The PDK used here is ASAP7 with modified .lib files: the timing, capacitance and power values were changed, while the .lef, .gds and wire RC files are unchanged. All results below are for the modified .lib, and differ from what the original PDK gives.

===== config.mk =====
export PLATFORM = asap7
export DESIGN_NAME = microseq_engine
export DESIGN_NICKNAME = d
export VERILOG_FILES = /design/src/rtl/microseq_pkg.sv /design/src/rtl/microseq_stack.sv /design/src/rtl/microseq_engine.sv
export SDC_FILE = /design/constraint.sdc
export NUM_CORES = 1
export LEC_CHECK = 0
export ABC_AREA = 1
export BUFFER_PORTS_ARGS = -buffer_cell BUFx4_ASAP7_75t_R
export CAP_MARGIN = 20
export CORE_MARGIN = 2
export CORE_UTILIZATION = 30
export CORNER = TC
export DETAILED_ROUTE_END_ITERATION = 8
export GPL_TIMING_DRIVEN = 0
export PLACE_DENSITY = 0.52
export SLEW_MARGIN = 30
export SYNTH_ARGS = -nofsm -noshare
export SYNTH_HDL_FRONTEND = slang
export SYNTH_SLANG_ARGS = --single-unit
export TC_NLDM_LIB_FILES = /design/modified/asap7sc7p5t_AO_RVT_TT_nldm_211120.lib /design/modified/asap7sc7p5t_INVBUF_RVT_TT_nldm_220122.lib /design/modified/asap7sc7p5t_OA_RVT_TT_nldm_211120.lib /design/modified/asap7sc7p5t_SIMPLE_RVT_TT_nldm_211120.lib /design/modified/asap7sc7p5t_SEQ_RVT_TT_nldm_220123.lib
export TNS_END_PERCENT = 30

===== constraint.sdc =====
# times in ps, capacitances in fF
create_clock -name clk -period 605 [get_ports clk]
set_clock_uncertainty 10 [all_clocks]
set_input_delay 60.5 -clock clk [delete_from_list [all_inputs] [get_ports clk]]
set_output_delay 60.5 -clock clk [all_outputs]
set_load 2 [all_outputs]

===== src/rtl/microseq_pkg.sv =====
// microseq_pkg: shared definitions for the microsequencer.
//   mode_e                - next-state mode encoding driven on 'select'
//   DEFAULT_DISPATCH_BASE - base microstate that icode dispatch offsets from
package microseq_pkg;

  typedef enum logic [2:0] {
    MODE_INC      = 3'd0,
    MODE_DISPATCH = 3'd1,
    MODE_JUMP     = 3'd2,
    MODE_WAIT     = 3'd3,
    MODE_CALL     = 3'd4,
    MODE_RET      = 3'd5,
    MODE_FETCH    = 3'd6,
    MODE_HOLD     = 3'd7
  } mode_e;

  localparam int unsigned DEFAULT_DISPATCH_BASE = 32'h10;

endpackage


===== src/rtl/microseq_stack.sv =====
// microseq_stack: return-address LIFO for the microsequencer.
//   clk, reset - clock and synchronous active-high reset (clears occupancy only)
//   push, pop  - push pushData / discard top entry; ignored when full / empty
//   pushData   - entry to push
//   top        - most recently pushed entry (undefined while empty)
//   full/empty - occupancy flags
//   depth      - number of valid entries, 0..STACK_DEPTH
module microseq_stack
  import microseq_pkg::*;
#(
  parameter int unsigned STATE_W     = 6,
  parameter int unsigned STACK_DEPTH = 4
) (
  input  logic                         clk,
  input  logic                         reset,
  input  logic                         push,
  input  logic                         pop,
  input  logic [STATE_W-1:0]           pushData,
  output logic [STATE_W-1:0]           top,
  output logic                         full,
  output logic                         empty,
  output logic [$clog2(STACK_DEPTH):0] depth
);

  localparam int unsigned IDX_W = $clog2(STACK_DEPTH);
  localparam int unsigned DEP_W = IDX_W + 1;

  logic [STATE_W-1:0] mem [STACK_DEPTH];
  logic [IDX_W-1:0]   wrIdx;
  logic [IDX_W-1:0]   topIdx;
  logic               doPush;
  logic               doPop;

  assign full   = (depth == DEP_W'(STACK_DEPTH));
  assign empty  = (depth == '0);
  assign doPush = push && !full;
  assign doPop  = pop && !empty;

  // Depth doubles as the write pointer; the top entry sits one below it.
  assign wrIdx  = depth[IDX_W-1:0];
  assign topIdx = wrIdx - IDX_W'(1);
  assign top    = mem[topIdx];

  always_ff @(posedge clk) begin
    if (reset) begin
      depth <= '0;
    end else if (doPush) begin
      depth <= depth + DEP_W'(1);
    end else if (doPop) begin
      depth <= depth - DEP_W'(1);
    end
  end

  // Entry storage is not reset: contents are don't-care until pushed.
  always_ff @(posedge clk) begin
    if (doPush && !reset) begin
      mem[wrIdx] <= pushData;
    end
  end

endmodule


===== src/rtl/microseq_engine.sv =====
// microseq_engine: microprogram sequencer with dispatch, wait and call/return.
//   clk, reset - clock and synchronous active-high reset
//   select     - next-state mode (mode_e)
//   icode      - instruction code for DISPATCH
//   valN       - explicit target for JUMP / WAIT / CALL
//   ready      - per-channel memory-ready flags (ch0 DMem, ch1 IMem)
//   ready_sel  - ready channel tested in WAIT
//   state      - registered current microstate
//   stall      - combinational: WAIT selected and chosen channel not ready
//   depth      - return-stack occupancy
//   stack_err  - sticky overflow/underflow flag, cleared only by reset
module microseq_engine
  import microseq_pkg::*;
#(
  parameter int unsigned STATE_W       = 6,
  parameter int unsigned ICODE_W       = 4,
  parameter int unsigned NREADY        = 2,
  parameter int unsigned STACK_DEPTH   = 4,
  parameter int unsigned DISPATCH_BASE = DEFAULT_DISPATCH_BASE
) (
  input  logic                                            clk,
  input  logic                                            reset,
  input  logic [2:0]                                      select,
  input  logic [ICODE_W-1:0]                              icode,
  input  logic [STATE_W-1:0]                              valN,
  input  logic [NREADY-1:0]                               ready,
  input  logic [((NREADY > 1) ? $clog2(NREADY) : 1)-1:0]  ready_sel,
  output logic [STATE_W-1:0]                              state,
  output logic                                            stall,
  output logic [$clog2(STACK_DEPTH):0]                    depth,
  output logic                                            stack_err
);

  localparam logic [STATE_W-1:0] BASE = STATE_W'(DISPATCH_BASE);

  mode_e              mode;
  logic [STATE_W-1:0] stateNext;
  logic [STATE_W-1:0] stateInc;
  logic [STATE_W-1:0] stackTop;
  logic               stackFull;
  logic               stackEmpty;
  logic               readyOk;
  logic               push;
  logic               pop;
  logic               errEvent;

  assign mode     = mode_e'(select);
  assign stateInc = state + STATE_W'(1);

  // Out-of-range channel selects read as not ready.
  always_comb begin
    readyOk = 1'b0;
    if (32'(ready_sel) < NREADY) begin
      readyOk = ready[ready_sel];
    end
  end

  microseq_stack #(
    .STATE_W     (STATE_W),
    .STACK_DEPTH (STACK_DEPTH)
  ) uStack (
    .clk      (clk),
    .reset    (reset),
    .push     (push),
    .pop      (pop),
    .pushData (stateInc),
    .top      (stackTop),
    .full     (stackFull),
    .empty    (stackEmpty),
    .depth    (depth)
  );

  // State register
  always_ff @(posedge clk) begin
    if (reset) begin
      state <= '0;
    end else begin
      state <= stateNext;
    end
  end

  // Next-state mux
  always_comb begin
    stateNext = state;
    unique case (mode)
      MODE_INC:      stateNext = stateInc;
      MODE_DISPATCH: stateNext = BASE + STATE_W'(icode);
      MODE_JUMP:     stateNext = valN;
      MODE_WAIT:     stateNext = readyOk ? valN : state;
      MODE_CALL:     stateNext = valN;
      MODE_RET:      stateNext = stackEmpty ? '0 : stackTop;
      MODE_FETCH:    stateNext = '0;
      MODE_HOLD:     stateNext = state;
      default:       stateNext = state;
    endcase
  end

  // Outputs and stack control
  always_comb begin
    stall    = (mode == MODE_WAIT) && !readyOk;
    push     = (mode == MODE_CALL) && !stackFull;
    pop      = (mode == MODE_RET) && !stackEmpty;
    errEvent = ((mode == MODE_CALL) && stackFull) ||
               ((mode == MODE_RET) && stackEmpty);
  end

  always_ff @(posedge clk) begin
    if (reset) begin
      stack_err <= 1'b0;
    end else if (errEvent) begin
      stack_err <= 1'b1;
    end
  end

endmodule


===== asap7_excerpts/config.mk =====
# From asap7/config.mk (excerpt)
# A value set with ?= is a default, which the design's own settings replace.
export DONT_USE_CELLS          = *x1p*_ASAP7* *xp*_ASAP7*
export DONT_USE_CELLS          += SDF* ICG*
export IO_PLACER_H             ?= M4
export IO_PLACER_V             ?= M5
export MIN_ROUTING_LAYER       ?= M2
export MIN_CLK_ROUTING_LAYER   ?= M4
export MAX_ROUTING_LAYER       ?= M7

===== asap7_excerpts/tech.lef =====
# From asap7/lef/asap7_tech_1x_201209.lef (excerpt)
LAYER M2
  TYPE ROUTING ;
  DIRECTION HORIZONTAL ;
  WIDTH 0.018 ;
  PITCH 0.045 0.036 ;
END M2
LAYER M3
  TYPE ROUTING ;
  DIRECTION VERTICAL ;
  PITCH 0.036 ;
  WIDTH 0.018 ;
END M3
LAYER M4
  TYPE ROUTING ;
  DIRECTION HORIZONTAL ;
  PITCH 0.048 ;
  WIDTH 0.024 ;
END M4
LAYER M5
  TYPE ROUTING ;
  DIRECTION VERTICAL ;
  PITCH 0.048 ;
  WIDTH 0.024 ;
END M5
LAYER M6
  TYPE ROUTING ;
  DIRECTION HORIZONTAL ;
  PITCH 0.064 ;
  WIDTH 0.032 ;
END M6
LAYER M7
  TYPE ROUTING ;
  DIRECTION VERTICAL ;
  PITCH 0.064 ;
  WIDTH 0.032 ;
  TYPE ROUTING ;
  DIRECTION VERTICAL ;
END M7
# From asap7/lef/asap7sc7p5t_28_R_1x_220121a.lef (excerpt)
SITE asap7sc7p5t
  CLASS CORE ;
  SIZE 0.054 BY 0.270 ;
END asap7sc7p5t

===== asap7_excerpts/setRC.tcl =====
# From asap7/setRC.tcl (excerpt)
# kohm/um and fF/um, for estimates until the routed wires are extracted.
set_layer_rc -layer M2 -resistance 4.62311E-02 -capacitance 1.84542E-01
set_layer_rc -layer M3 -resistance 3.63251E-02 -capacitance 1.53955E-01
set_layer_rc -layer M4 -resistance 2.03083E-02 -capacitance 1.89434E-01
set_layer_rc -layer M5 -resistance 1.93005E-02 -capacitance 1.71593E-01
set_layer_rc -layer M6 -resistance 1.18619E-02 -capacitance 1.76146E-01
set_layer_rc -layer M7 -resistance 1.25311E-02 -capacitance 1.47030E-01
set_wire_rc -signal -resistance 3.23151E-02 -capacitance 1.73323E-01
set_wire_rc -clock -resistance 5.13971E-02 -capacitance 1.44549E-01

===== asap7_excerpts/modified/cells.lib =====
/* modified .lib (not the original values) */
/* Excerpt of the modified library that the flow read. It holds, for a selection of cell families,
   the type with the most instances after synthesis of run 1. It also covers part of the worst setup
   path after layout of run 1. Delay tables are given for some arcs of that path, cut to the rows
   and columns near its slews and loads. Further tables are examples, with their first few index
   points only. Units and nominal conditions, the same in each file, are given once. Other cells,
   attributes and tables are omitted. */
/* /design/modified/asap7sc7p5t_AO_RVT_TT_nldm_211120.lib (modified) */
library (asap7sc7p5t_AO_RVT_TT_nldm_211120) {
  delay_model : table_lookup;
  capacitive_load_unit (1,ff);
  leakage_power_unit : "1pW";
  time_unit : "1ps";
  voltage_unit : "1V";
  nom_voltage : 0.7;
  lu_table_template (delay_template_7x7_x1) {
    variable_1 : input_net_transition;
    variable_2 : total_output_net_capacitance;
  }
  cell (AOI22x1_ASAP7_75t_R) {
    area : 0.1458;
    leakage_power () {
      value : 79.3539;
    }
    pin (Y) {
      direction : output;
      function : "(!A1 * !B1) + (!A1 * !B2) + (!A2 * !B1) + (!A2 * !B2)";
      timing () {
        related_pin : "A1";
        timing_sense : negative_unate;
        timing_type : combinational;
        cell_rise (delay_template_7x7_x1) {
          index_1 ("5, 10, 20");
          index_2 ("0.72, 1.44, 2.88");
          values ( \
            "18.2252, 22.6354, 31.3153", \
            "20.6047, 24.9076, 33.6107", \
            "25.6544, 29.988, 38.7413" \
          );
        }
      }
    }
    pin (A1) {
      direction : input;
      capacitance : 1.1141;
    }
    pin (A2) {
      direction : input;
      capacitance : 1.25369;
    }
    pin (B1) {
      direction : input;
      capacitance : 1.01655;
    }
    pin (B2) {
      direction : input;
      capacitance : 1.1662;
    }
  }
}
/* /design/modified/asap7sc7p5t_INVBUF_RVT_TT_nldm_220122.lib (modified) */
library (asap7sc7p5t_INVBUF_RVT_TT_nldm_211120) {
  lu_table_template (delay_template_7x7_x1) {
    variable_1 : input_net_transition;
    variable_2 : total_output_net_capacitance;
  }
  cell (BUFx12f_ASAP7_75t_R) {
    area : 0.26244;
    leakage_power () {
      value : 605.723;
    }
    pin (Y) {
      direction : output;
      function : "A";
    }
    pin (A) {
      direction : input;
      capacitance : 1.85088;
    }
  }
  cell (BUFx2_ASAP7_75t_R) {
    area : 0.0729;
    pin (Y) {
      direction : output;
      function : "A";
      timing () {
        related_pin : "A";
        timing_sense : positive_unate;
        timing_type : combinational;
        cell_fall (delay_template_7x7_x1) {
          index_1 ("20, 40");
          index_2 ("2.88, 5.76, 11.52, 23.04");
          values ( \
            "40.4968, 48.3434, 63.1123, 91.5912", \
            "50.4666, 58.4456, 73.1193, 101.472" \
          );
        }
      }
    }
    pin (A) {
      direction : input;
      capacitance : 0.42208;
    }
  }
  cell (BUFx4_ASAP7_75t_R) {
    area : 0.10206;
    pin (Y) {
      direction : output;
      function : "A";
      timing () {
        related_pin : "A";
        timing_sense : positive_unate;
        timing_type : combinational;
        cell_rise (delay_template_7x7_x1) {
          index_1 ("80, 160");
          index_2 ("2.88, 5.76");
          values ( \
            "68.96, 75.0009", \
            "89.4927, 96.0639" \
          );
        }
      }
    }
    pin (A) {
      direction : input;
      capacitance : 0.425613;
    }
  }
  cell (INVx1_ASAP7_75t_R) {
    area : 0.04374;
    leakage_power () {
      value : 21.4867;
    }
    pin (Y) {
      direction : output;
      function : "!A";
      timing () {
        related_pin : "A";
        timing_sense : negative_unate;
        timing_type : combinational;
        cell_rise (delay_template_7x7_x1) {
          index_1 ("10, 20, 40");
          index_2 ("5.76, 11.52");
          values ( \
            "42.5322, 76.1334", \
            "48.0371, 81.4619", \
            "59.1436, 92.5192" \
          );
        }
      }
    }
    pin (A) {
      direction : input;
      capacitance : 0.681921;
    }
  }
}
/* /design/modified/asap7sc7p5t_OA_RVT_TT_nldm_211120.lib (modified) */
library (asap7sc7p5t_OA_RVT_TT_nldm_211120) {
  lu_table_template (delay_template_7x7_x1) {
    variable_1 : input_net_transition;
    variable_2 : total_output_net_capacitance;
  }
  power_lut_template (power_template_7x7_x1) {
    variable_1 : input_transition_time;
    variable_2 : total_output_net_capacitance;
  }
  cell (OAI21x1_ASAP7_75t_R) {
    area : 0.11664;
    leakage_power () {
      value : 67.2408;
    }
    pin (Y) {
      direction : output;
      function : "(!A1 * !A2) + (!B)";
      timing () {
        related_pin : "A1";
        timing_sense : negative_unate;
        timing_type : combinational;
        cell_rise (delay_template_7x7_x1) {
          index_1 ("5, 10");
          index_2 ("0.72, 1.44");
          values ( \
            "16.5306, 21.0902", \
            "18.9578, 23.5632" \
          );
        }
      }
      internal_power () {
        related_pin : "B";
        when : "(!A1 * A2)";
        rise_power (power_template_7x7_x1) {
          index_1 ("5, 10");
          index_2 ("0.72, 1.44");
          values ( \
            "0.659631, 0.666716", \
            "0.640417, 0.653248" \
          );
        }
      }
    }
    pin (A1) {
      direction : input;
      capacitance : 1.04566;
    }
    pin (A2) {
      direction : input;
      capacitance : 0.895347;
    }
    pin (B) {
      direction : input;
      capacitance : 1.17565;
    }
  }
}
/* /design/modified/asap7sc7p5t_SIMPLE_RVT_TT_nldm_211120.lib (modified) */
library (asap7sc7p5t_SIMPLE_RVT_TT_nldm_211120) {
  lu_table_template (delay_template_7x7_x1) {
    variable_1 : input_net_transition;
    variable_2 : total_output_net_capacitance;
  }
  power_lut_template (power_template_7x7_x1) {
    variable_1 : input_transition_time;
    variable_2 : total_output_net_capacitance;
  }
  cell (AND2x2_ASAP7_75t_R) {
    area : 0.08748;
    leakage_power () {
      value : 67.4037;
    }
    pin (Y) {
      direction : output;
      function : "(A * B)";
      timing () {
        related_pin : "A";
        timing_sense : positive_unate;
        timing_type : combinational;
        cell_rise (delay_template_7x7_x1) {
          index_1 ("5, 10");
          index_2 ("1.44, 2.88");
          values ( \
            "29.8248, 35.3245", \
            "31.6839, 37.167" \
          );
        }
      }
    }
    pin (A) {
      direction : input;
      capacitance : 0.420494;
    }
    pin (B) {
      direction : input;
      capacitance : 0.4579;
    }
  }
  cell (NAND2x1_ASAP7_75t_R) {
    area : 0.08748;
    leakage_power () {
      value : 51.0919;
    }
    pin (Y) {
      direction : output;
      function : "(!A) + (!B)";
      timing () {
        related_pin : "A";
        timing_sense : negative_unate;
        timing_type : combinational;
        cell_rise (delay_template_7x7_x1) {
          index_1 ("5, 10, 20");
          index_2 ("0.72, 1.44");
          values ( \
            "10.4809, 13.4747", \
            "12.2134, 15.3055", \
            "15.9082, 18.942" \
          );
        }
      }
      internal_power () {
        related_pin : "B";
        rise_power (power_template_7x7_x1) {
          index_1 ("5, 10");
          index_2 ("0.72, 1.44");
          values ( \
            "0.381973, 0.397168", \
            "0.366946, 0.378851" \
          );
        }
      }
    }
    pin (A) {
      direction : input;
      capacitance : 0.821852;
    }
    pin (B) {
      direction : input;
      capacitance : 0.821975;
    }
  }
  cell (NOR2x1_ASAP7_75t_R) {
    area : 0.08748;
    leakage_power () {
      value : 32.0045;
    }
    pin (Y) {
      direction : output;
      function : "(!A * !B)";
      timing () {
        related_pin : "A";
        timing_sense : negative_unate;
        timing_type : combinational;
        cell_rise (delay_template_7x7_x1) {
          index_1 ("5, 10, 20");
          index_2 ("0.72, 1.44");
          values ( \
            "13.1995, 17.1897", \
            "15.338, 19.3596", \
            "18.7332, 23.2083" \
          );
        }
      }
    }
    pin (A) {
      direction : input;
      capacitance : 0.89121;
    }
    pin (B) {
      direction : input;
      capacitance : 0.90529;
    }
  }
  cell (OR2x2_ASAP7_75t_R) {
    area : 0.08748;
    leakage_power () {
      value : 78.0967;
    }
    pin (Y) {
      direction : output;
      function : "(A) + (B)";
      timing () {
        related_pin : "A";
        timing_sense : positive_unate;
        timing_type : combinational;
        cell_rise (delay_template_7x7_x1) {
          index_1 ("5, 10");
          index_2 ("1.44, 2.88, 5.76");
          values ( \
            "22.615, 26.7387, 34.1155", \
            "24.7714, 28.9145, 36.2947" \
          );
        }
      }
    }
    pin (A) {
      direction : input;
      capacitance : 0.405374;
    }
    pin (B) {
      direction : input;
      capacitance : 0.416611;
    }
  }
  cell (XOR2x2_ASAP7_75t_R) {
    area : 0.16038;
    leakage_power () {
      value : 90.9321;
    }
    pin (Y) {
      direction : output;
      function : "(A * !B) + (!A * B)";
      timing () {
        related_pin : "A";
        timing_sense : positive_unate;
        timing_type : combinational;
        when : "!B";
        cell_rise (delay_template_7x7_x1) {
          index_1 ("5, 10, 20");
          index_2 ("1.44, 2.88");
          values ( \
            "29.1166, 34.0547", \
            "30.6414, 35.5761", \
            "33.4686, 38.3803" \
          );
        }
      }
    }
    pin (A) {
      direction : input;
      capacitance : 0.95767;
    }
    pin (B) {
      direction : input;
      capacitance : 1.01091;
    }
  }
}
/* /design/modified/asap7sc7p5t_SEQ_RVT_TT_nldm_220123.lib (modified) */
library (asap7sc7p5t_SEQ_RVT_TT_nldm_220123) {
  lu_table_template (delay_template_7x7) {
    variable_1 : input_net_transition;
    variable_2 : total_output_net_capacitance;
  }
  power_lut_template (passive_power_template_7x1) {
    variable_1 : input_transition_time;
  }
  cell (DFFHQNx1_ASAP7_75t_R) {
    area : 0.2916;
    leakage_power () {
      value : 87.3001;
    }
    pin (QN) {
      direction : output;
      function : "IQN";
      timing () {
        related_pin : "CLK";
        timing_sense : non_unate;
        timing_type : rising_edge;
        cell_fall (delay_template_7x7) {
          index_1 ("40, 80");
          index_2 ("0.72, 1.44, 2.88");
          values ( \
            "71.7367, 78.4242, 89.0651", \
            "81.6028, 88.3269, 98.9737" \
          );
        }
      }
    }
    pin (CLK) {
      direction : input;
      capacitance : 0.474736;
      internal_power () {
        when : "(!D * !QN)";
        fall_power (passive_power_template_7x1) {
          index_1 ("5, 10, 20");
          values ( \
            "1.11324, 1.10659, 1.09514" \
          );
        }
      }
    }
    pin (D) {
      direction : input;
      capacitance : 0.558822;
    }
    ff (IQN,IQNN) {
      clocked_on : "CLK";
      next_state : "!D";
    }
  }
}

# results with the modified .lib
## After elaboration in Yosys (flattened, before gate mapping)

Memories as Yosys holds them, arrays and structs flattened.
Cells that the tools add are included.

- Output and inout bits: 11
- Bits in latches: 0
- Input port bits: 18
- Flip-flop bits (word level): 10
- ROM bits: 0
- Memory bits (writable): 24
- Memories: 1
- Logic and storage cells: 47

- $add $sub $neg: 5
- Div/mod/pow operators: 0
- Magnitude comparators: 1
- Reduce and logical (&&, ||, !) cells: 18
- Muxes and demuxes: 9
- Shift operators: 0
- Bitwise logic cells: 1
- Eq/ne operators: 9
- $mul: 0

Memory list:

| name | depth | bits a word | read ports | clocked after Yosys merged registers in | wr ports | RTL line | source |
|---|---|---|---|---|---|---|---|
| uStack.mem | 4 | 6 | 1 | 0 | 1 | microseq_stack.sv:28 | `logic [STATE_W-1:0] mem [STACK_DEPTH];` |

Operators by type and width:

| kind | number |
|---|---|
| $pmux W6 S6 | 1 |
| $eq A3 B3 Y1 const B | 5 |
| $mux W6 | 2 |
| $logic_and A1 B1 Y1 | 8 |
| $add A5 B4 Y6 const A | 1 |
| $add A6 B1 Y6 const B | 1 |
| $eq A3 B2 Y1 const B | 2 |
| $logic_not A3 Y1 | 2 |
| $mux W3 | 2 |
| $logic_not A1 Y1 | 4 |
| $mux W1 | 4 |
| $add A3 B1 Y3 const B | 1 |
| $eq A3 B1 Y1 const B | 1 |
| $sub A3 B1 Y3 const B | 1 |
| $lt A1 B2 Y1 const B | 1 |
| $ne A2 B2 Y1 const B | 1 |
| $reduce_and A2 Y1 | 1 |
| $reduce_bool A2 Y1 | 1 |
| $reduce_or A2 Y1 | 1 |
| $sub A2 B1 Y2 const B | 1 |
| $logic_or A1 B1 Y1 | 1 |
| $not A1 Y1 | 1 |

## Logic depth before layout (Yosys ltp)

Gate-level depths: netlist of run 1.

- Word-level depth: 7
- Mapped depth: 10
- Gate-level depth less buffers: 9

## Modules after synthesis

From an unflattened synthesis of run 1, not the netlist that was laid out.

- Cells, all modules: 325
- Area total of the unflattened synthesis: 38.010 sq um

Modules (own cells, without submodules):

| module | instances | cells each | area each (sq um) | seq. area each (sq um) |
|---|---|---|---|---|
| microseq_stack | 1 | 200 | 23.955 | 7.873 |
| microseq_engine | 1 | 125 | 14.055 | 2.041 |

## Worst setup path after synthesis of run 1

No wires, ideal clock.

- Kind: register to register
- Start point: register uStack.depth[1]
- End point: memory uStack.mem[1][5]
- Slack: 252.3 ps
- Arrival: 317.4 ps
- Setup time: 25.3 ps
- Period minus slack after synthesis: 352.7 ps
- Cell stages (with the launch flop): 9
- Data required time: 569.7 ps
- Path buffers: 2
- Cell sequence: DFFHQNx1 -> BUFx12f -> NAND2x2 -> INVx5 -> AO21x2 -> NOR2x2 -> NAND2x2 -> BUFx12f -> OAI21x1

- Longest elaborated chain between the ends: 7

RTL lines:

| item | RTL line | source |
|---|---|---|
| start: declaration | microseq_stack.sv:22 | `output logic [$clog2(STACK_DEPTH):0] depth` |
| start signal: assignment | microseq_stack.sv:48 | `depth <= depth + DEP_W'(1);` |
| start signal: assignment | microseq_stack.sv:50 | `depth <= depth - DEP_W'(1);` |
| $eq A3 B3 Y1 | microseq_stack.sv:34 | `assign full = (depth == DEP_W'(STACK_DEPTH));` |
| $logic_not A1 Y1 | microseq_stack.sv:36, microseq_engine.sv:101 |  |
| $logic_and A1 B1 Y1 | microseq_engine.sv:101 | `push = (mode == MODE_CALL) && !stackFull;` |
| $logic_and A1 B1 Y1 | microseq_stack.sv:36 | `assign doPush = push && !full;` |
| $logic_and A1 B1 Y1 | microseq_stack.sv:56 | `if (doPush && !reset) begin` |
| $mux W1 | microseq_stack.sv:56 |  |
| $mux W1 (not written as such) | microseq_stack.sv:57 | `mem[wrIdx] <= pushData;` |
| end: declaration | microseq_stack.sv:28 |  |

Several ways; a longest one is shown, not always the timed one.

## Worst setup path after layout of run 1

- Start point: register state[0]
- End point: output state[0]

RTL lines:

| item | RTL line | source |
|---|---|---|
| start: declaration | microseq_engine.sv:28 | `output logic [STATE_W-1:0] state,` |
| start signal: assignment | microseq_engine.sv:78 | `state <= stateNext;` |

No word-level cell between the ends.

## Use of the excerpt's cells after synthesis of run 1

Cells by type:

| cell | number | area (sq um) |
|---|---|---|
| NAND2x1 | 88 | 7.698 |
| INVx1 | 45 | 1.968 |
| DFFHQNx1 | 34 | 9.914 |
| OAI21x1 | 27 | 3.149 |
| NOR2x1 | 16 | 1.400 |
| AOI22x1 | 9 | 1.312 |
| BUFx12f | 5 | 1.312 |
| XOR2x2 | 5 | 0.802 |
| AND2x2 | 5 | 0.437 |
| BUFx2 | 2 | 0.146 |
| OR2x2 | 1 | 0.087 |
| other types (14) | 45 | 5.584 |
| all cells | 282 | 33.811 |

## Cell delays on the worst setup path of the routed design of run 1

Loads are pin plus wire capacitance. Wire resistance can move a delay away from a plain table lookup.

- Kind: register to output
- Clock arrival at the launching flip-flop: 80.4 ps

Arcs:

| cell | timing arc | transitions | input wire delay (ps) | input slew (ps) | fanout | output load (fF) | arc delay (ps) | arrival at the output (ps) |
|---|---|---|---|---|---|---|---|---|
| DFFHQNx1 | CLK -> QN | rise -> fall | 0.0 | 53.0 | 1 | 0.43 | 72.3 | 152.6 |
| BUFx2 | A -> Y | fall -> fall | 0.0 | 20.4 | 6 | 6.13 | 49.3 | 201.9 |
| INVx1 | A -> Y | fall -> rise | 0.2 | 39.3 | 5 | 6.09 | 60.0 | 262.1 |
| BUFx4 | A -> Y | rise -> rise | 1.7 | 90.5 | 1 | 2.28 | 70.3 | 334.1 |

- Arrival: 334.4 ps
- Data required time: 534.5 ps
- Slack: 200.1 ps

# results with the modified .lib
==> results.toml, run 1 <==
[final_layout]
area_growth_pct = 18.4
drive_gt1_share_pct = 22.2
multi_input_area_um2 = 19.7
regArea_um2 = 9.91
final_cells = 392
fill_cells = 563
diodes = 0
nets = 333

[logic_synthesis]
syn-instance-count = 282
yosysSeqAreaShare_pct = 29.3
synth_top_area_cell = "DFFHQNx1"
syn_avg_cell_area_um2 = 0.120
ys_ff_latch = 34
synth_nets = 300
synth_top_cell_area_share_pct = 29.3
synth_commonest_cells = "88 x NAND2x1, 45 x INVx1, 34 x DFFHQNx1"
synth.most_common_cell = "NAND2x1"
async_flop_share_pct = 0
synthDistinctLibCells = 25
synth_ff_type = "DFFHQNx1"
netlist_area_um2 = 33.8
synthTopCellsByArea = "DFFHQNx1 29%, NAND2x1 23%, OAI21x1 9.3%, INVx1 5.8%, NOR2x1 4.1%"
yosysWarnings = 1

[timing]
fin_tns_setup_ps = 0
report.final.slew_viol_count = 0
rsz0062_at_grt = "no"
timing.fmax_mhz = 2470
setup_viol = 0
min_period_ps = 405
hold_viol_final = 0
finalCritPeriodShare_pct = 66.9
tightest_slew_ps = 106
hold_slack_ps = 19.3
max_slew_margin_pct = 66.8

[pwr]
p_leak_nw = 20.1
power_density_nw_per_um2 = 7270
max-vdd-ir-drop_mv = 2.44

[detailed_routing]
drc = 0
first_pass_iters = 2
wl_m3_um = 262
wl_m4_um = 47
drtIter0Drc = 28
routed_wl_um = 578
wl_m2_um = 257
ant_nets = 0
via_per_inst = 5.21
wire_per_inst_um = 1.47
vias = 2042

[floorplan]
fp.dieArea_um2 = 214
rows = 38
core_area_um2 = 108
die_h_um = 14.6
initial_utilization_pct = 31.3
pin_count = 29
fp.dieW_um = 14.6

[critical_path]
crit_path_end_kind = "output pin"
reg2reg_depth = 8
path_class = "flip-flop to output pin"
critical_path.max_stage_delay_ps = 72
startpoint = "state[0]"
r2r_end = "uStack.mem[1][5]"
reg2reg_slack_ps = 220
cp.buffers_inverters = 3
critPathArrivalTime_ps = 334
cp.required_ps = 535
crit_path_end = "state[0]"
crit_slowest_cell = "DFFHQNx1"
cpLargestDelayFamily = "buffers and inverters"
r2r_start = "uStack.depth[1]"
crit_fanout = 6
critPathLaunchType = "flip-flop"
path_cells = "BUFx2 -> INVx1 -> BUFx4"
cp.depth = 3

[job]
maxCapViolCount = 0

[clocking]
cts_buffers = 5
cts_tree = "built"
clkTransAtPathRegs_ps = 53
ctsHoldBuffers = 1
postCtsResizedCells = 0
cts_sinks = 34
root_buffer = "BUFx2"
h-tree-depth = 2
clkLatencyLatePin_ps = 81
clockBufferDepth = 2
cts_setup_buffers = 0

[outcome]
status = "finished clean"

[global_routing]
grt_util_all_layers_pct = 3.48
grt_pass1_wl_um = 949
grt_max_degree = 12
grt-ovfl-total = 0
grt_pass1_vias = 1930

[placement]
dp_cells = 383
gp_congestion = 0.535
place_hpwl_um = 487
portBuffers = 25

[worst_hold_path]
min_path_type = "input port to flip-flop"
==> final cells by class <==
cell class | instances | area share, %
Inverter | 49 | 5.61
Tap cell | 76 | 5.54
Buffer | 11 | 4.81
Sequential cell | 34 | 24.8
Multi-Input combinational cell | 188 | 49.3
Clock buffer | 8 | 3.46
Timing Repair Buffer | 26 | 6.55
==> registers in the layout, indices dropped and copies added, names as in the netlist <==
signal        flops
stack_err         1
state             6
uStack.depth      3
uStack.mem       24
==> metrics by stage <==
stage	worst slack [ps]	instance area, um2	util, %	total power, mW
5_1_grt	183	40.0	37.1	0.300
3_5_place_dp	224	38.6	35.7	0.228
2_1_floorplan	252	33.8	-	0.218
6_report	200	40.0	37.1	0.291
4_1_cts	195	40.0	37.1	0.293
3_3_place_gp	223	38.6	35.7	0.228
==> worst reg2reg max path, stage delays in order, from the launching register on <==
cell      delay (ps)
DFFHQNx1          84
BUFx12f           40
NAND2x2           23
INVx5             29
AO21x2            56
NOR2x2            37
NAND2x2           23
BUFx12f           40
OAI21x1           25
==> worst min path at each step <==
stage,to,start,cells past startpoint
floorplan,uStack.mem[1][5],uStack.mem[1][5],3
global placement,uStack.mem[1][3],uStack.mem[1][3],3
detailed placement,uStack.mem[1][3],uStack.mem[1][3],3
CTS,uStack.depth[1],reset,3
global route,uStack.depth[1],reset,3
finish,uStack.depth[1],reset,3
==> cells by family (layout without fill, tap and decap cells) <==
kind of cell	after synthesis	count (layout)	share of synthesized area, %
AOI/OAI and AO/OA	49	49	17.3
xor gates and xnor gates	5	5	2.37
buffers and inverters	60	94	12.3
DFF	34	34	29.3
and+or+nand+nor	134	134	38.6
==> placed cells by master, fill, tap and decap left out, types with 4 or more instances in the layout <==
cell / count
AOI22x1: 9
NAND3x1: 8
BUFx12f: 5
INVx1: 45
AND2x2: 5
AOI21x1: 8
OAI21x1: 27
BUFx4: 25
DFFHQNx1: 34
BUFx2: 8
NAND2x1: 88
NOR2x1: 16
NAND2x2: 6
NOR3x1: 4
XOR2x2: 5
==> where the power goes <==
part	total, mW	switching (mW)	internal, mW	leakage (nW)
Combinational	0.0650	0.0322	0.0328	15.8
Sequential	0.156	0.00280	0.153	2.88
Clock	0.0699	0.0237	0.0462	1.46
==> layer usage <==
layer | share of wire [%] | track usage, % | vias to the layer above
M6 | 0 | 0 | 0
M1 | - | - | 925
M7 | 0 | 0 | -
M2 | 44 | 7.87 | 1053
M4 | 8.1 | 2.05 | 13
M5 | 1.9 | 0.754 | 0
M3 | 45 | 6.38 | 51
(Power assumes the default switching activity.)
==> inputs of run 2 (changes only) <==
--- a/config.mk
+++ b/config.mk
@@ -5,7 +5,7 @@
 export SDC_FILE = /design/constraint.sdc
 export NUM_CORES = 1
 export LEC_CHECK = 0
-export ABC_AREA = 1
+export ABC_AREA = 0
 export BUFFER_PORTS_ARGS = -buffer_cell BUFx4_ASAP7_75t_R
 export CAP_MARGIN = 20
 export CORE_MARGIN = 2
@@ -13,7 +13,7 @@
 export CORNER = TC
 export DETAILED_ROUTE_END_ITERATION = 8
 export GPL_TIMING_DRIVEN = 0
-export PLACE_DENSITY = 0.52
+export PLACE_DENSITY = 0.54
 export SLEW_MARGIN = 30
 export SYNTH_ARGS = -nofsm -noshare
 export SYNTH_HDL_FRONTEND = slang
==> constraint.sdc (replaced) <==
# times in ps, capacitances in fF
create_clock -name clk -period 365 [get_ports clk]
set_clock_uncertainty 10 [all_clocks]
set_input_delay 36.5 -clock clk [delete_from_list [all_inputs] [get_ports clk]]
set_output_delay 36.5 -clock clk [all_outputs]
set_load 2 [all_outputs]
# results with the modified .lib
==> results.toml, run 2 <==
[final_layout]
stdcell_area_um2 = 37.7
diodes = 0
layout_common_cells = "41 x NAND2x1, 32 x DFFHQNx1, 31 x OA21x2"
fin_util_pct = 39.1
nets = 304
area_growth_pct = 24.7
final_common_cell = "NAND2x1"
largest_reg_flops = 24
regMostFlops = "uStack.mem"
drive_gt1_share_pct = 49.8
reg.largest.list = "uStack.mem x24, state x6, uStack.depth x3"

[logic_synthesis]
synth_nets = 261
synth_top_area_cell = "DFFHQNx1"
ys_ff_latch = 34
synth_top_cell_area_share_pct = 32.8
synth_ff_type = "DFFHQNx1"
yosysWarnings = 1
synth_commonest_cells = "41 x NAND2x1, 34 x DFFHQNx1, 31 x OA21x2"
synthDistinctLibCells = 36
synth.most_common_cell = "NAND2x1"
yosysSeqAreaShare_pct = 32.8
syn-instance-count = 243
async_flop_share_pct = 0
syn_avg_cell_area_um2 = 0.124
netlist_area_um2 = 30.2
synthTopCellsByArea = "DFFHQNx1 33%, NAND2x1 12%, OA21x2 10%, OA211x2 7.7%, AND3x1 3.8%"

[clocking]
cts_sinks = 34
h-tree-depth = 2
clkLatencyLatePin_ps = 82
root_buffer = "BUFx2"
clockBufferDepth = 2
clkTransAtPathRegs_ps = 57
cts_tree = "built"
cts_buffers = 5

[timing]
min_period_ps = 396
fin_tns_setup_ps = -228
finalCritPeriodShare_pct = 109
timing.fmax_mhz = 2520
setup_ws_ps = -31.1
max_slew_margin_pct = 69.8
tightest_slew_ps = 96.6
report.final.slew_viol_count = 0
setup_viol = 13
rsz0062_at_grt = "yes"
hold_viol_final = 0

[detailed_routing]
ant_nets = 0
vias = 2343
routed_wl_um = 709
first_pass_iters = 4
wire_per_inst_um = 1.97
via_per_inst = 6.53
drtIter0Drc = 52
drc = 0

[global_routing]
grt-ovfl-total = 0
grt_pass1_vias = 2112
grt_pass1_wl_um = 1090
grt_util_all_layers_pct = 4.31
grt_max_degree = 13

[pwr]
max-vdd-ir-drop_mv = 4.20
p_leak_nw = 21.0
power_density_nw_per_um2 = 14200

[job]
maxCapViolCount = 0

[critical_path]
critPathArrivalTime_ps = 472
crit_path_end_kind = "flip-flop"
cp.required_ps = 441
crit_fanout = 5
critPathLaunchType = "flip-flop"
path_class = "flip-flop to flip-flop"

[outcome]
violations = "setup timing"
status = "complete, but fails checks"

[placement]
dpl_cell_area_um2 = 35.1
place_hpwl_um = 504
gp_congestion = 0.542
portBuffers = 26

[floorplan]
initial_utilization_pct = 31.3
rows = 36
fp.dieArea_um2 = 197
die_h_um = 14.0
fp.dieW_um = 14.0
core_area_um2 = 96.6
pin_count = 29

[worst_hold_path]
min_path_type = "input port to flip-flop"
## run 2: changes by cell type after synthesis, sizes merged, moves of 16 or more
cell	previous run	this run
INV	49	26
OA211	0	20
NAND2	94	42
NOR2	18	2
OA21	1	31
OAI21	27	2
## run 2: layout make-up
type	instances	area, um2
fill	489	58.9
clock buffer	7	1.24
buffer	16	2.25
timing repair buffer	40	4.07
sequential	34	9.94
tap	72	2.10
clock inverter	1	0.0875
inverter	26	1.43
multi-input combinational	163	16.6
## run 2: critical path: stages (launching register included)
cell      delay (ps)
DFFHQNx1          95
BUFx3             46
BUFx6f            33
BUFx6f            26
NAND2x1            8
OA211x2           57
OA21x2            41
OR5x1             51
AND3x1            29
## run 2: metrics by stage
stage	worst slack [ps]	std cells	total power [mW]	hold slack, ps
CTS	-26.6	358	0.535	16.9
global placement	-40.9	341	0.427	52.8
finish	-31.1	359	0.535	17.5
global route	-38.8	359	0.545	12.1
floorplan	-4.99	243	0.408	49.4
detailed placement	-39.0	341	0.426	53.2
## run 2: final timing paths
| kind | depth (start not counted) | to | start | slack (ps) |
|---|---|---|---|---|
| hold / removal | 4 | uStack.depth[1] | reset | 18 |
| setup reg to reg | 8 | state[1] | uStack.depth[1] | -31 |
| hold reg to reg | 2 | uStack.mem[1][4] | uStack.mem[1][4] | 75 |
| setup / recovery | 8 | state[1] | uStack.depth[1] | -31 |
## run 2: metal layers
metal	up-vias	share of wire, %	routed length [um]	GRT usage (%)
M1	919	-	-	-
M2	1297	46	324	10.6
M3	100	43	305	7.71
M4	25	6.8	48	1.49
M5	2	4.2	30	1.21
M6	0	0	0	0
M7	-	0	0	0
## run 2: power breakdown
part	leakage, nW	internal [mW]	switching (mW)
combinational	16.7	0.0955	0.0386
clock	1.36	0.0715	0.0423
sequential	2.92	0.273	0.0134
## run 2: timing repair
item / in CTS / in global routing
hold buffers: 3 / 0
cloned: 2 / 0
hold endpoints to repair: 3 / 0
setup buffers: 8 / 1
resized for setup: 15 / 5
pin swaps: 13 / 2
setup endpoints to repair: 20 / 23
## run 2: cell families after synthesis
kind of cell,synth area share (%)
simple gates,25.7
flops,32.8
compound gates,25.6
fa+ha+maj,0.434
buf+inv,12.3
xor+xnor,3.18
==> inputs of run 3 (changes only) <==
--- a/config.mk
+++ b/config.mk
@@ -8,7 +8,7 @@
 export ABC_AREA = 0
 export BUFFER_PORTS_ARGS = -buffer_cell BUFx4_ASAP7_75t_R
 export CAP_MARGIN = 20
-export CORE_MARGIN = 2
+export CORE_MARGIN = 1
 export CORE_UTILIZATION = 30
 export CORNER = TC
 export DETAILED_ROUTE_END_ITERATION = 8
==> constraint.sdc (replaced) <==
# times in ps, capacitances in fF
create_clock -name clk -period 335 [get_ports clk]
set_clock_uncertainty 10 [all_clocks]
set_input_delay 33.5 -clock clk [delete_from_list [all_inputs] [get_ports clk]]
set_output_delay 33.5 -clock clk [all_outputs]
set_load 2 [all_outputs]
# results with the modified .lib
==> results.toml, run 3 (synthesis results as in run 2) <==
[outcome]
status = "complete, but fails checks"
violations = "setup timing"

[global_routing]
grt_max_degree = 11
grt_util_all_layers_pct = 5.69
grt_pass1_wl_um = 1070
grt_pass1_vias = 2186
grt-ovfl-total = 0

[floorplan]
initial_utilization_pct = 31.1
fp.dieArea_um2 = 145
rows = 36
core_area_um2 = 97.1
pin_count = 29
fp.dieW_um = 12.0
die_h_um = 12.0

[pwr]
sw_frac_of_total_pct = 18.8
max-vdd-ir-drop_mv = 2.94
p_seq_share_pct = 60.5
p_int_mw = 0.419
power_frac_comb_pct = 28.2
p_leak_nw = 19.5
clock_power_share_pct = 11.2
finalPower_mw = 0.515
power_density_nw_per_um2 = 14000
power.switching_mw = 0.0968

[clocking]
cts_sinks = 34
cts_tree = "built"
cts_buffers = 5
clockBufferDepth = 2
h-tree-depth = 2
clkTransAtPathRegs_ps = 47
clkLatencyLatePin_ps = 80
root_buffer = "BUFx2"

[final_layout]
diodes = 0
final_common_cell = "NAND2x1"
drive_gt1_share_pct = 49.3
regMostFlops = "uStack.mem"
reg.largest.list = "uStack.mem x24, state x6, uStack.depth x3"
nets = 304
stdcell_area_um2 = 36.7
area_growth_pct = 21.5
layout_common_cells = "41 x NAND2x1, 33 x DFFHQNx1, 31 x OA21x2"
largest_reg_flops = 24

[timing]
hold_viol_final = 0
max_slew_margin_pct = 69.1
rsz0062_at_grt = "yes"
setup_ws_ps = -44.5
min_period_ps = 380
timing.fmax_mhz = 2630
tightest_slew_ps = 98.8
finalCritPeriodShare_pct = 113
report.final.slew_viol_count = 0
setup_viol = 33

[critical_path]
startpoint = "uStack.depth[1]"
cp.required_ps = 408
crit_slowest_cell = "DFFHQNx1"
path_cells = "BUFx6f -> NAND2x2 -> OA211x2 -> OA21x2 -> OR4x1 -> OA211x2"
crit_fanout = 6
critPathArrivalTime_ps = 452
crit_path_end_kind = "flip-flop"
cpLargestDelayFamily = "compound AO/OA/AOI/OAI gates"
path_class = "flip-flop to flip-flop"
critical_path.max_stage_delay_ps = 95
critPathLaunchType = "flip-flop"
crit_path_frequent_cell = "OA211x2"
r2r_start = "uStack.depth[1]"
cp.buffers_inverters = 1

[worst_hold_path]
hold_start = "reset"
min_path_type = "input port to flip-flop"

[placement]
dpl_cell_area_um2 = 35.2
portBuffers = 26
gp_congestion = 0.530
place_hpwl_um = 476
place_ws_ps = -70.8

[detailed_routing]
routed_wl_um = 678
first_pass_iters = 4
via_per_inst = 6.47
drc = 0
drtIter0Drc = 41
ant_nets = 0
wire_per_inst_um = 1.89
vias = 2318

[job]
maxCapViolCount = 0
[run 3: path summary, 6_finish.rpt]
path | endpoint | slack, ps | cells after the start
hold reg to reg | uStack.mem[1][4] | 75 | 2
setup / recovery | state[0] | -45 | 6
hold / removal | uStack.mem[2][0] | 4 | 4
setup reg to reg | state[0] | -45 | 6
[run 3: power by group through the flow]
stage	registers (mW)	logic, mW	clock network [mW]
after detailed placement	0.323	0.142	0
final	0.312	0.145	0.0580
after global placement	0.323	0.142	0
after floorplan	0.322	0.123	0
after global routing	0.314	0.151	0.0628
after CTS	0.312	0.145	0.0586
[run 3: tightest hold or removal path: cells and delay by family]
kind / cells / cell delay, ps
buf+inv: 1 / 20
simple gates: 2 / 41
compound gates: 1 / 26
[run 3: layout make-up]
type                    count  area [um2]
multi-input cells         163        16.6
fillers                   513        60.4
well taps                  72        2.10
repair buffers             40        4.02
clock inverters             2       0.117
plain buffers              16        2.11
flip-flops and latches     34        9.93
clock buffers               5       0.365
inverters                  26        1.47
[run 3: metal layers]
metal / wire length, um / up-vias / GRT usage [%]
M1: - / 918 / -
M2: 320 / 1284 / 14.2
M3: 301 / 94 / 10.4
M4: 33 / 22 / 1.71
M5: 21 / 0 / 1.46
M6: 0 / 0 / 0
M7: 0 / - / 0
[run 3: per-stage QoR]
step                hold WS (ps)  util (%)  TNS (ps)  cells
floorplan                   46.4         -      -199    243
global placement            49.4      36.2      -731    341
detailed placement          49.8      36.2      -715    341
CTS                         2.78      37.5     -1114    355
global route               0.212      37.8     -1431    358
finish                      3.82      37.8     -1158    358
[run 3: timing repair]
item / in CTS / in global routing
hold endpoints to repair: 3 / 0
pin swaps: 14 / 2
resized for setup: 12 / 1
setup buffers: 6 / 2
hold buffers: 3 / 0
endpoints found under the setup margin: 29 / 33
cloned: 2 / 1
